## src/rtl/viterbi_pkg.sv

```systemverilog
// viterbi_pkg: trellis constants, types and encoder FSM states shared by the
// convolutional encoder and the Viterbi decoder chain.
package viterbi_pkg;
    localparam int K          = 3;
    localparam int NUM_STATES = 4;
    localparam int TAIL_LEN   = K - 1;
    localparam int TAIL_CNT_W = (TAIL_LEN > 1) ? $clog2(TAIL_LEN) : 1;
    localparam logic [2:0] DEFAULT_G0 = 3'b111;
    localparam logic [2:0] DEFAULT_G1 = 3'b101;
    typedef logic [1:0] trellis_state_t;
    typedef logic [1:0] symbol_t;
    typedef enum logic [1:0] {IDLE, DATA, TAIL} enc_fsm_t;
endpackage

```

## src/rtl/conv_enc_branch.sv

```systemverilog
// conv_enc_branch: one trellis branch, (input bit, state {s1,s0}) -> (symbol, next state).
// Shared with the decoder BMU so both ends use the same branch labelling.
module conv_enc_branch
    import viterbi_pkg::*;
#(
    parameter logic [2:0] G0_POLY = DEFAULT_G0,
    parameter logic [2:0] G1_POLY = DEFAULT_G1
) (
    input  logic       b,
    input  logic [1:0] state,
    output logic [1:0] sym,
    output logic [1:0] next_state
);
    assign sym        = {^(G0_POLY & {b, state}), ^(G1_POLY & {b, state})};
    assign next_state = {b, state[1]};
endmodule

```

## src/rtl/conv_encoder.sv

```systemverilog
// conv_encoder: rate-1/2, K=3 convolutional encoder with zero-tail termination
// and a single registered valid/ready output stage.
module conv_encoder
    import viterbi_pkg::*;
#(
    parameter logic [2:0] G0_POLY = DEFAULT_G0,
    parameter logic [2:0] G1_POLY = DEFAULT_G1
) (
    input  logic       clk,
    input  logic       rst_n,
    input  logic       bit_i,
    input  logic       bit_valid_i,
    input  logic       bit_last_i,
    output logic       bit_ready_o,
    output logic [1:0] sym_o,
    output logic       sym_valid_o,
    output logic       sym_last_o,
    input  logic       sym_ready_i,
    output logic [1:0] state_o,
    output logic       busy_o
);
    enc_fsm_t              fsm, fsm_nxt;
    trellis_state_t        state, br_next;
    symbol_t               br_sym;
    logic [TAIL_CNT_W-1:0] tail_cnt, tail_cnt_nxt;
    logic                  ld_ok, accept, tail_load, load, enc_bit, final_tail;

    conv_enc_branch #(.G0_POLY(G0_POLY), .G1_POLY(G1_POLY)) u_branch (
        .b          (enc_bit),
        .state      (state),
        .sym        (br_sym),
        .next_state (br_next)
    );

    assign ld_ok   = !sym_valid_o || sym_ready_i;
    assign state_o = state;
    assign busy_o  = fsm != IDLE;

    always_comb begin
        bit_ready_o  = (fsm == IDLE || fsm == DATA) && ld_ok;
        accept       = bit_valid_i && bit_ready_o;
        tail_load    = (fsm == TAIL) && ld_ok;
        load         = accept || tail_load;
        enc_bit      = (fsm == TAIL) ? 1'b0 : bit_i;
        final_tail   = tail_load && (tail_cnt == TAIL_CNT_W'(TAIL_LEN - 1));
        fsm_nxt      = fsm;
        tail_cnt_nxt = tail_cnt;
        case (fsm)
            IDLE: if (accept) fsm_nxt = bit_last_i ? TAIL : DATA;
            DATA: if (accept && bit_last_i) fsm_nxt = TAIL;
            TAIL: if (tail_load) begin
                fsm_nxt      = final_tail ? IDLE : TAIL;
                tail_cnt_nxt = final_tail ? '0 : tail_cnt + 1'b1;
            end
            default: fsm_nxt = IDLE;
        endcase
    end

    // The trellis state advances only together with a symbol load, so
    // backpressure freezes both in lockstep.
    always_ff @(posedge clk or negedge rst_n) begin
        if (!rst_n) begin
            fsm         <= IDLE;
            tail_cnt    <= '0;
            state       <= '0;
            sym_o       <= '0;
            sym_valid_o <= 1'b0;
            sym_last_o  <= 1'b0;
        end else begin
            fsm      <= fsm_nxt;
            tail_cnt <= tail_cnt_nxt;
            if (load) begin
                state       <= br_next;
                sym_o       <= br_sym;
                sym_valid_o <= 1'b1;
                sym_last_o  <= final_tail;
            end else if (sym_ready_i) begin
                sym_valid_o <= 1'b0;
            end
        end
    end
endmodule

```

## config.mk

```make
export PLATFORM = asap7
export DESIGN_NAME = conv_encoder
export DESIGN_NICKNAME = d
export VERILOG_FILES = /design/src/rtl/viterbi_pkg.sv /design/src/rtl/conv_enc_branch.sv /design/src/rtl/conv_encoder.sv
export SDC_FILE = /design/constraint.sdc
export NUM_CORES = 1
export LEC_CHECK = 0
export BUFFER_PORTS_ARGS = -buffer_cell BUFx2_ASAP7_75t_R
export CORE_UTILIZATION = 41
export CORNER = BC
export DETAILED_ROUTE_END_ITERATION = 8
export MAX_ROUTING_LAYER = M5
export PLACE_DENSITY = 0.65
export REMOVE_ABC_BUFFERS = 1
export SLEW_MARGIN = 10
export SYNTH_ARGS = -nofsm -noshare
export SYNTH_HDL_FRONTEND = slang
export SYNTH_SLANG_ARGS = --single-unit
```

## constraint.sdc

```tcl
# times in ps, capacitances in fF
create_clock -name clk -period 190 [get_ports clk]
set_input_delay 28.5 -clock clk [delete_from_list [all_inputs] [get_ports clk]]
set_output_delay 28.5 -clock clk [all_outputs]
set_load 0.5 [all_outputs]
```

After elaboration in Yosys (flattened, before gate mapping)
Cells that the tools add are included.
{ "word_totals": {"regBits": 9, "inputBits": 6, "output_inout_bits": 8, "word_cells": 38} }
{ "op_classes": {"addsub": 1, "n_eq_ne": 5, "mux": 10, "n_reduce_logical": 16} }
{ "ops": {"columns": ["operator", "n"], "rows": [
  ["$mux W2", 5],
  ["$pmux W2 S3", 1],
  ["$reduce_xor A3 Y1", 2],
  ["$logic_and A1 B1 Y1", 5],
  ["$mux W1", 4],
  ["$ne A2 B2 Y1 const B", 2],
  ["$reduce_bool A2 Y1", 2],
  ["$logic_or A1 B1 Y1", 3],
  ["$reduce_and A3 Y1", 1],
  ["$eq A2 B1 Y1 const B", 1],
  ["$eq A2 B2 Y1 const B", 1],
  ["$logic_not A2 Y1", 1],
  ["$ne A2 B1 Y1 const B", 1],
  ["$reduce_and A2 Y1", 1],
  ["$add A1 B1 Y1 const B", 1],
  ["$logic_not A1 Y1", 1]
]} }

Depth between registers and ports, before layout
Gate-level depths: netlist (run 1).
{ "logic_depth": {"word_depth": 7, "ltp_mapped": 5, "mapped_depth_nobuf": 4} }

Cells and area by module
Synthesis (run 1) repeated with hierarchy kept, for this count alone.
{ "hier_totals": {"cells_unflattened": 52, "area_unflattened_um2": 7.582} }
{ "modules_own_cells": {"columns": ["module", "instances", "cells_per_inst", "area_each_um2", "seq_area_each_um2"], "rows": [
  ["conv_encoder", 1, 48, 7.086, 3.412],
  ["conv_enc_branch", 1, 4, 0.496, 0.000]
]} }

Worst setup path after synthesis (run 1)
OpenSTA, ideal clock, no wires.
{ "synth_timing": {"path_kind": "flip-flop to flip-flop", "startpoint": "register fsm[0]", "endpoint": "register sym_o[1]", "setup_ps": 14.6, "t_arrival_ps": 126.1, "t_required_ps": 175.4, "slack_ps": 49.2, "path_stages_with_launch": 5, "path_buffers": 0, "synth_period_minus_slack_ps": 140.8, "path_cell_list": "DFFASRHQNx1 -> INVx1 -> OA21x2 -> XNOR2x2 -> OA21x2"} }
{ "synth_via": {"elab_chain_len": 5, "word_cells_on_any_way": 10, "cone_classes": "2 x eq/ne; 1 x mux; 7 x reduce/logical"} }
{ "synth_rtl": {"columns": ["element", "line", "rtl"], "rows": [
  ["start: declaration", "conv_encoder.sv:22", "enc_fsm_t fsm, fsm_nxt;"],
  ["start signal: assignment", "conv_encoder.sv:70", "fsm <= fsm_nxt;"],
  ["$eq A2 B1 Y1 / $logic_not A2 Y1 (equally long branches)", "conv_encoder.sv:40", "bit_ready_o = (fsm == IDLE || fsm == DATA) && ld_ok;"],
  ["$logic_or A1 B1 Y1", "conv_encoder.sv:40", null],
  ["$logic_and A1 B1 Y1", "conv_encoder.sv:40", null],
  ["$logic_and A1 B1 Y1", "conv_encoder.sv:41", "accept = bit_valid_i && bit_ready_o;"],
  ["$logic_or A1 B1 Y1", "conv_encoder.sv:43", "load = accept || tail_load;"],
  ["end signal: assignment", "conv_encoder.sv:74", "sym_o <= br_sym;"],
  ["end: declaration", "conv_encoder.sv:15", "output logic [1:0] sym_o,"]
]} }
Several ways; a longest one is shown, not always the timed one.
A chain may end at the register's enable or synchronous reset.

Final worst setup path (run 1)
{ "layout_timing": {"startpoint": "register sym_valid_o", "endpoint": "output bit_ready_o"} }
{ "layout_via": {"elab_chain_len": 3} }
{ "layout_rtl": {"columns": ["element", "line", "rtl"], "rows": [
  ["start: declaration", "conv_encoder.sv:16", "output logic sym_valid_o,"],
  ["start signal: assignment", "conv_encoder.sv:67", "sym_valid_o <= 1'b0;"],
  ["start signal: assignment", "conv_encoder.sv:75", "sym_valid_o <= 1'b1;"],
  ["start signal: assignment", "conv_encoder.sv:78", "sym_valid_o <= 1'b0;"],
  ["$logic_not A1 Y1", "conv_encoder.sv:35", "assign ld_ok = !sym_valid_o || sym_ready_i;"],
  ["$logic_or A1 B1 Y1", "conv_encoder.sv:35", null],
  ["$logic_and A1 B1 Y1", "conv_encoder.sv:40", null],
  ["end: declaration", "conv_encoder.sv:14", "output logic bit_ready_o,"]
]} }
Every way passes these cells.

==> results of run 1 <==
==> cells in the final DEF (no fill, tap or decap) <==
master	n
BUFx3	1
INVx1	11
TIEHIx1	9
XNOR2x2	4
BUFx2	18
AND2x2	2
AO21x1	7
AOI21x1	1
AND3x1	4
AND2x4	1
DFFASRHQNx1	9
OR2x2	1
OAI21x1	1
OAI22x1	1
AO21x2	1
OA21x2	5
NAND2x1	2
AO22x1	1
NAND2x2	1
==> path summary, 6_finish.rpt <==
| check | slack [ps] | end | depth (start not counted) |
|---|---|---|---|
| max in group asynchronous | 171 | tail_cnt$_DFFE_PN0P_ | 2 |
| max reg2reg | 41 | sym_o[0]$_DFFE_PN0P_ | 4 |
| min reg2reg | 42 | sym_last_o$_DFFE_PN0P_ | 1 |
| min | 9 | fsm[0]$_DFFE_PN0P_ | 2 |
| max | 20 | bit_ready_o | 3 |
| min in group clk | 25 | sym_last_o$_DFFE_PN0P_ | 3 |
==> routing by layer <==
metal	part of all wire, %	vias up
M7	0	-
M6	0	0
M5	5.6	0
M4	10	11
M3	45	41
M2	37	276
M1	-	214
==> area by class of cell <==
cell class                      count  area [um2]
Inverter                           11      0.4811
Clock buffer                        4      0.2916
Fill cell                         111       7.261
Sequential cell                     9       3.412
Timing Repair Buffer               15       1.108
Tap cell                           30      0.8748
Tie cell                            9      0.3937
Multi-Input combinational cell     32       3.455
==> sequential cells by signal, summed over array words and instances, names as in the netlist <==
signal,cells
fsm,2
state_o,2
sym_o,2
sym_last_o,1
sym_valid_o,1
tail_cnt,1
==> where the power goes <==
part / total (W) / internal, W / switching [W]
registers: 0.000152 / 0.000122 / 0.0000305
clock network: 0.0000528 / 0.0000278 / 0.0000250
logic: 0.000237 / 0.000142 / 0.0000952
==> cell families after synthesis <==
| logic type | after synthesis | synth area share [%] |
|---|---|---|
| other | 1 | 0.5693 |
| flip-flops | 9 | 44.40 |
| AO/OA/AOI/OAI | 17 | 22.58 |
| buffers and inverters | 13 | 10.06 |
| AND/OR/NAND/NOR | 11 | 14.04 |
| XOR/XNOR | 4 | 8.349 |
==> critical path, cell delays in order, from the launching register on <==
cell	delay (ps)
DFFASRHQNx1	42
OR2x2	34
AND2x2	22
BUFx2	13
==> metrics by stage <==
step	hold slack, ps	instance area (um2)	utilization, %	cells
floorplan	11.60	7.742	-	61
global placement	33.47	9.652	55.86	105
detailed placement	33.49	9.652	55.86	105
CTS	8.962	10.02	57.97	110
global route	8.812	10.02	57.97	110
finish	8.847	10.02	57.97	110
==> flow_metrics.py, run 1 <==
metrics = {
    "run_status": {
        "status": "finished, final reports clean",
    },
    "drt": {
        "drtPass1Iterations": 2,
        "drc": 0,
        "drt_iter0_drc": 1,
        "wl_m2_um": 46,
        "vias": 542,
        "wl_m4_um": 13,
        "viasPerCell": 4.927,
        "ant_nets": 0,
        "m3_length_um": 56,
        "wl_per_cell_um": 1.127,
        "routed_wl_um": 124,
    },
    "grt": {
        "grt.overflow.total": 0,
        "grt_max_degree": 14,
        "use_m4_pct": 1.031,
        "grt_pass1_wl_um": 211,
        "grt_usage_pct": 5.514,
        "grt_use_m3_pct": 7.428,
        "grt-busiest-layer": "M2",
        "grt_util_m2_pct": 9.398,
        "grt_pass1_vias": 515,
    },
    "setup_path": {
        "reg2reg_from": "fsm[1]$_DFFE_PN0P_",
        "crit_type": "flip-flop to primary output",
        "cp-end-kind": "primary output",
        "worstPathMaxFanout": 13,
        "worstSetupStartpoint": "sym_valid_o$_DFFE_PN0P_",
        "required_ps": 162,
        "worst_setup_path_start_kind": "flip-flop",
        "worst_ep_arrival_time_ps": 141,
    },
    "placement": {
        "io_buffers": 13,
        "dp_hpwl_um": 95.80,
        "gp_congestion": 0.5004,
        "dp_worst_setup_slack_ps": 42.31,
    },
    "clock_tree": {
        "clock_sinks": 9,
        "root_buffer": "BUFx2",
        "cts-htree-levels": 1,
        "cts_buffer_depth": 2,
        "clkSlewWorstSetupHoldPaths_ps": 13,
        "postCtsSetupBuffers": 0,
        "hold_buffers": 1,
        "clk_latency_ps": 28,
        "cts_buffers": 3,
        "cts_tree": "done",
        "cts_resized": 0,
    },
    "sta": {
        "slew_viol_final": 0,
        "setup_tns_ps": 0,
        "hold_violations": 0,
        "max_slew_margin_pct": 86.32,
        "finClkSkew_ps": 1.503,
        "period_needed_ps": 169.7,
        "setup_viol": 0,
        "timing.final.ws_setup_ps": 20.26,
        "max_freq_mhz": 5891,
        "rsz0062_at_grt": "false",
        "tightest_slew_ps": 43.77,
        "layout_worst_path_cycle_share_pct": 89.34,
    },
    "layout": {
        "nNetsFinal": 87,
        "syn_to_final_growth_pct": 30.36,
        "antenna-diode-count": 0,
        "drive_gt1_share_pct": 42.50,
    },
    "min_path": {
        "min_path_type": "input port to asynchronous set/reset pin",
    },
    "floorplanning": {
        "ioPinCount": 14,
        "die_x_um": 6.329,
        "die_height_um": 6.329,
        "start_util_pct": 44.48,
        "dieArea_um2": 40.06,
        "rows": 15,
        "core_um2": 17.28,
    },
    "logic_synthesis": {
        "synthTopCellsByArea": "DFFASRHQNx1 44%, XNOR2x2 8.3%, AO21x1 8.0%",
        "postSynthCellCount": 55,
        "ys.warnings.count": 1,
        "syn_area_per_cell_um2": 0.1397,
        "synthFlopType": "DFFASRHQNx1",
        "synth_top_area_share_pct": 44.40,
        "synth-async-reset-ratio_pct": 100.0,
        "yosysTopAreaCell": "DFFASRHQNx1",
        "yosysSeqAreaShare_pct": 44.40,
        "synthTopCellsByCount": "11 x INVx1, 9 x DFFASRHQNx1, 7 x AO21x1",
        "ys_types": 18,
        "netlist_area_um2": 7.684,
        "ys_seq_elements": 9,
        "synth_most_common_cell": "INVx1",
    },
    "pwr": {
        "p_leak_nw": 4.737,
        "p_per_area_nw_per_um2": 44140,
        "p_total_w": 0.0004421,
        "vdd_ir_drop_max_v": 0.01013,
    },
    "job": {
        "cap_violations": 0,
    },
}
No activity file was read; power rests on OpenSTA's default activity.
==> inputs of run 2 (changes only) <==
--- a/config.mk
+++ b/config.mk
@@ -5,12 +5,14 @@
 export SDC_FILE = /design/constraint.sdc
 export NUM_CORES = 1
 export LEC_CHECK = 0
+export ABC_AREA = 1
 export BUFFER_PORTS_ARGS = -buffer_cell BUFx2_ASAP7_75t_R
+export CORE_ASPECT_RATIO = 1.1
 export CORE_UTILIZATION = 41
 export CORNER = BC
 export DETAILED_ROUTE_END_ITERATION = 8
 export MAX_ROUTING_LAYER = M5
-export PLACE_DENSITY = 0.65
+export PLACE_DENSITY = 0.64
 export REMOVE_ABC_BUFFERS = 1
 export SLEW_MARGIN = 10
 export SYNTH_ARGS = -nofsm -noshare
==> flow_metrics.py, run 2 <==
metrics = {
    "run_status": {
        "status": "finished, final reports clean",
    },
    "layout": {
        "mostFrequentLayoutCells": "18 x BUFx2, 11 x INVx1, 9 x DFFASRHQNx1, 9 x TIEHIx1",
        "instances_no_fill": 125,
        "antenna-diode-count": 0,
        "nNetsFinal": 98,
        "fillers": 119,
        "drive_gt1_share_pct": 32.97,
        "fin_util_pct": 56.43,
        "final_common_cell": "BUFx2",
        "syn_to_final_growth_pct": 28.43,
    },
    "clock_tree": {
        "root_buffer": "BUFx2",
        "clock_sinks": 9,
        "clk_latency_ps": 29,
        "cts_tree": "done",
        "cts_buffer_depth": 2,
        "clkSlewWorstSetupHoldPaths_ps": 14,
        "cts_buffers": 3,
        "cts-htree-levels": 1,
    },
    "setup_path": {
        "worst_ep_arrival_time_ps": 147,
        "worst_setup_path_start_kind": "flip-flop",
        "worst_r2r_path_depth": 6,
        "cp-end-kind": "primary output",
        "crit_type": "flip-flop to primary output",
        "worstPathMaxFanout": 4,
        "required_ps": 162,
    },
    "sta": {
        "hold_violations": 0,
        "setup_tns_ps": 0,
        "rsz0062_at_grt": "false",
        "finClkSkew_ps": 1.810,
        "max_slew_margin_pct": 79.79,
        "max_freq_mhz": 5707,
        "tightest_slew_ps": 64.69,
        "setup_viol": 0,
        "period_needed_ps": 175.2,
        "slew_viol_final": 0,
        "layout_worst_path_cycle_share_pct": 92.23,
        "timing.final.ws_setup_ps": 14.77,
    },
    "logic_synthesis": {
        "synth_top_area_share_pct": 38.68,
        "yosysSeqAreaShare_pct": 38.68,
        "postSynthCellCount": 66,
        "synthFlopType": "DFFASRHQNx1",
        "synthTopCellsByArea": "DFFASRHQNx1 39%, OAI21x1 11%, NAND2x1 7.9%",
        "ys_seq_elements": 9,
        "synthTopCellsByCount": "11 x INVx1, 9 x DFFASRHQNx1, 8 x NAND2x1, 8 x OAI21x1, 5 x AOI21x1",
        "yosysTopAreaCell": "DFFASRHQNx1",
        "ys.warnings.count": 1,
        "synth_most_common_cell": "INVx1",
        "ys_types": 20,
        "synth-async-reset-ratio_pct": 100.0,
        "netlist_area_um2": 8.821,
        "syn_area_per_cell_um2": 0.1337,
    },
    "drt": {
        "m3_length_um": 67,
        "wl_m4_um": 11,
        "routed_wl_um": 147,
        "drtPass1Iterations": 2,
        "wl_per_cell_um": 1.176,
        "drc": 0,
        "routed.top_layer": "M5",
        "drt_iter0_drc": 6,
        "vias": 579,
        "wl_m2_um": 60,
        "viasPerCell": 4.632,
        "ant_nets": 0,
    },
    "grt": {
        "grt.overflow.total": 0,
        "grt_pass1_vias": 613,
        "grt_max_degree": 10,
        "grt_pass1_wl_um": 265,
        "grt_usage_pct": 6.185,
    },
    "placement": {
        "dp_cells": 120,
        "gp_congestion": 0.5103,
        "io_buffers": 13,
        "dp_worst_setup_slack_ps": 28.39,
        "dp_hpwl_um": 127.6,
    },
    "pwr": {
        "p_per_area_nw_per_um2": 44230,
        "vdd_ir_drop_max_v": 0.01045,
        "p_leak_nw": 4.957,
    },
    "min_path": {
        "min_path_type": "input port to asynchronous set/reset pin",
    },
    "floorplanning": {
        "dieArea_um2": 44.08,
        "die_x_um": 6.422,
        "start_util_pct": 43.94,
        "die_height_um": 6.864,
        "core_um2": 20.08,
        "ioPinCount": 14,
        "rows": 17,
    },
    "job": {
        "cap_violations": 0,
    },
}
-- run 2: worst max-delay path, stage by stage, from the launching register on --
cell	delay (ps)
DFFASRHQNx1	61
BUFx3	26
NAND2x1	14
BUFx2	17
-- run 2: final timing paths --
path	from	to	slack (ps)
min reg2reg	sym_last_o$_DFFE_PN0P_	sym_last_o$_DFFE_PN0P_	39
min	rst_n	fsm[0]$_DFFE_PN0P_	8
min in group clk	sym_ready_i	fsm[1]$_DFFE_PN0P_	22
max reg2reg	fsm[1]$_DFFE_PN0P_	sym_o[1]$_DFFE_PN0P_	25
max	fsm[1]$_DFFE_PN0P_	busy_o	15
max in group asynchronous	rst_n	sym_o[0]$_DFFE_PN0P_	170
-- run 2: cell families (layout without fill, tap and decap cells) --
logic type                after synthesis  count (layout)  share of synthesized area [%]
DFF                                     9               9                          38.68
and+or+nand+nor                        21              21                          25.45
buffers and inverters                  17              34                          11.74
other                                   1               9                         0.4959
xor gates and xnor gates                1               1                          1.818
AOI/OAI and AO/OA                      17              17                          21.82
-- run 2: per-layer routing --
layer	global-route usage (%)	vias up
M1	-	244
M2	9.923	298
M3	8.613	26
M4	1.794	11
M5	3.192	0
M6	-	0
M7	-	-
-- run 2: layout make-up --
type | count | area [um2] | area share, %
inverters | 15 | 0.8019 | 7.078
flip-flops and latches | 9 | 3.412 | 30.12
tie cells | 9 | 0.3937 | 3.475
clock buffers | 4 | 0.2916 | 2.574
multi-input cells | 39 | 4.330 | 38.22
well taps | 34 | 0.9914 | 8.752
repair buffers | 15 | 1.108 | 9.781
-- run 2: power by group --
part	switching [W]	total [W]	internal, W
logic	0.000166	0.000286	0.000120
clock network	0.0000256	0.0000534	0.0000278
registers	0.0000452	0.000162	0.000117
-- run 2: stage by stage --
stage	power (W)	hold slack, ps	cell area (um2)
final	0.0005011	7.844	11.33
after floorplan	0.0003875	11.60	8.938
after global routing	0.0005239	7.760	11.33
after detailed placement	0.0004525	33.48	10.96
after global placement	0.0004516	33.45	10.96
after CTS	0.0005063	8.358	11.33
-- run 2: what timing repair did --
| action | in CTS | in global routing |
|---|---|---|
| gates resized for setup | 0 | 0 |
| hold buffers | 1 | 0 |
| endpoints found under the hold margin | 9 | 0 |
| setup buffers | 0 | 0 |
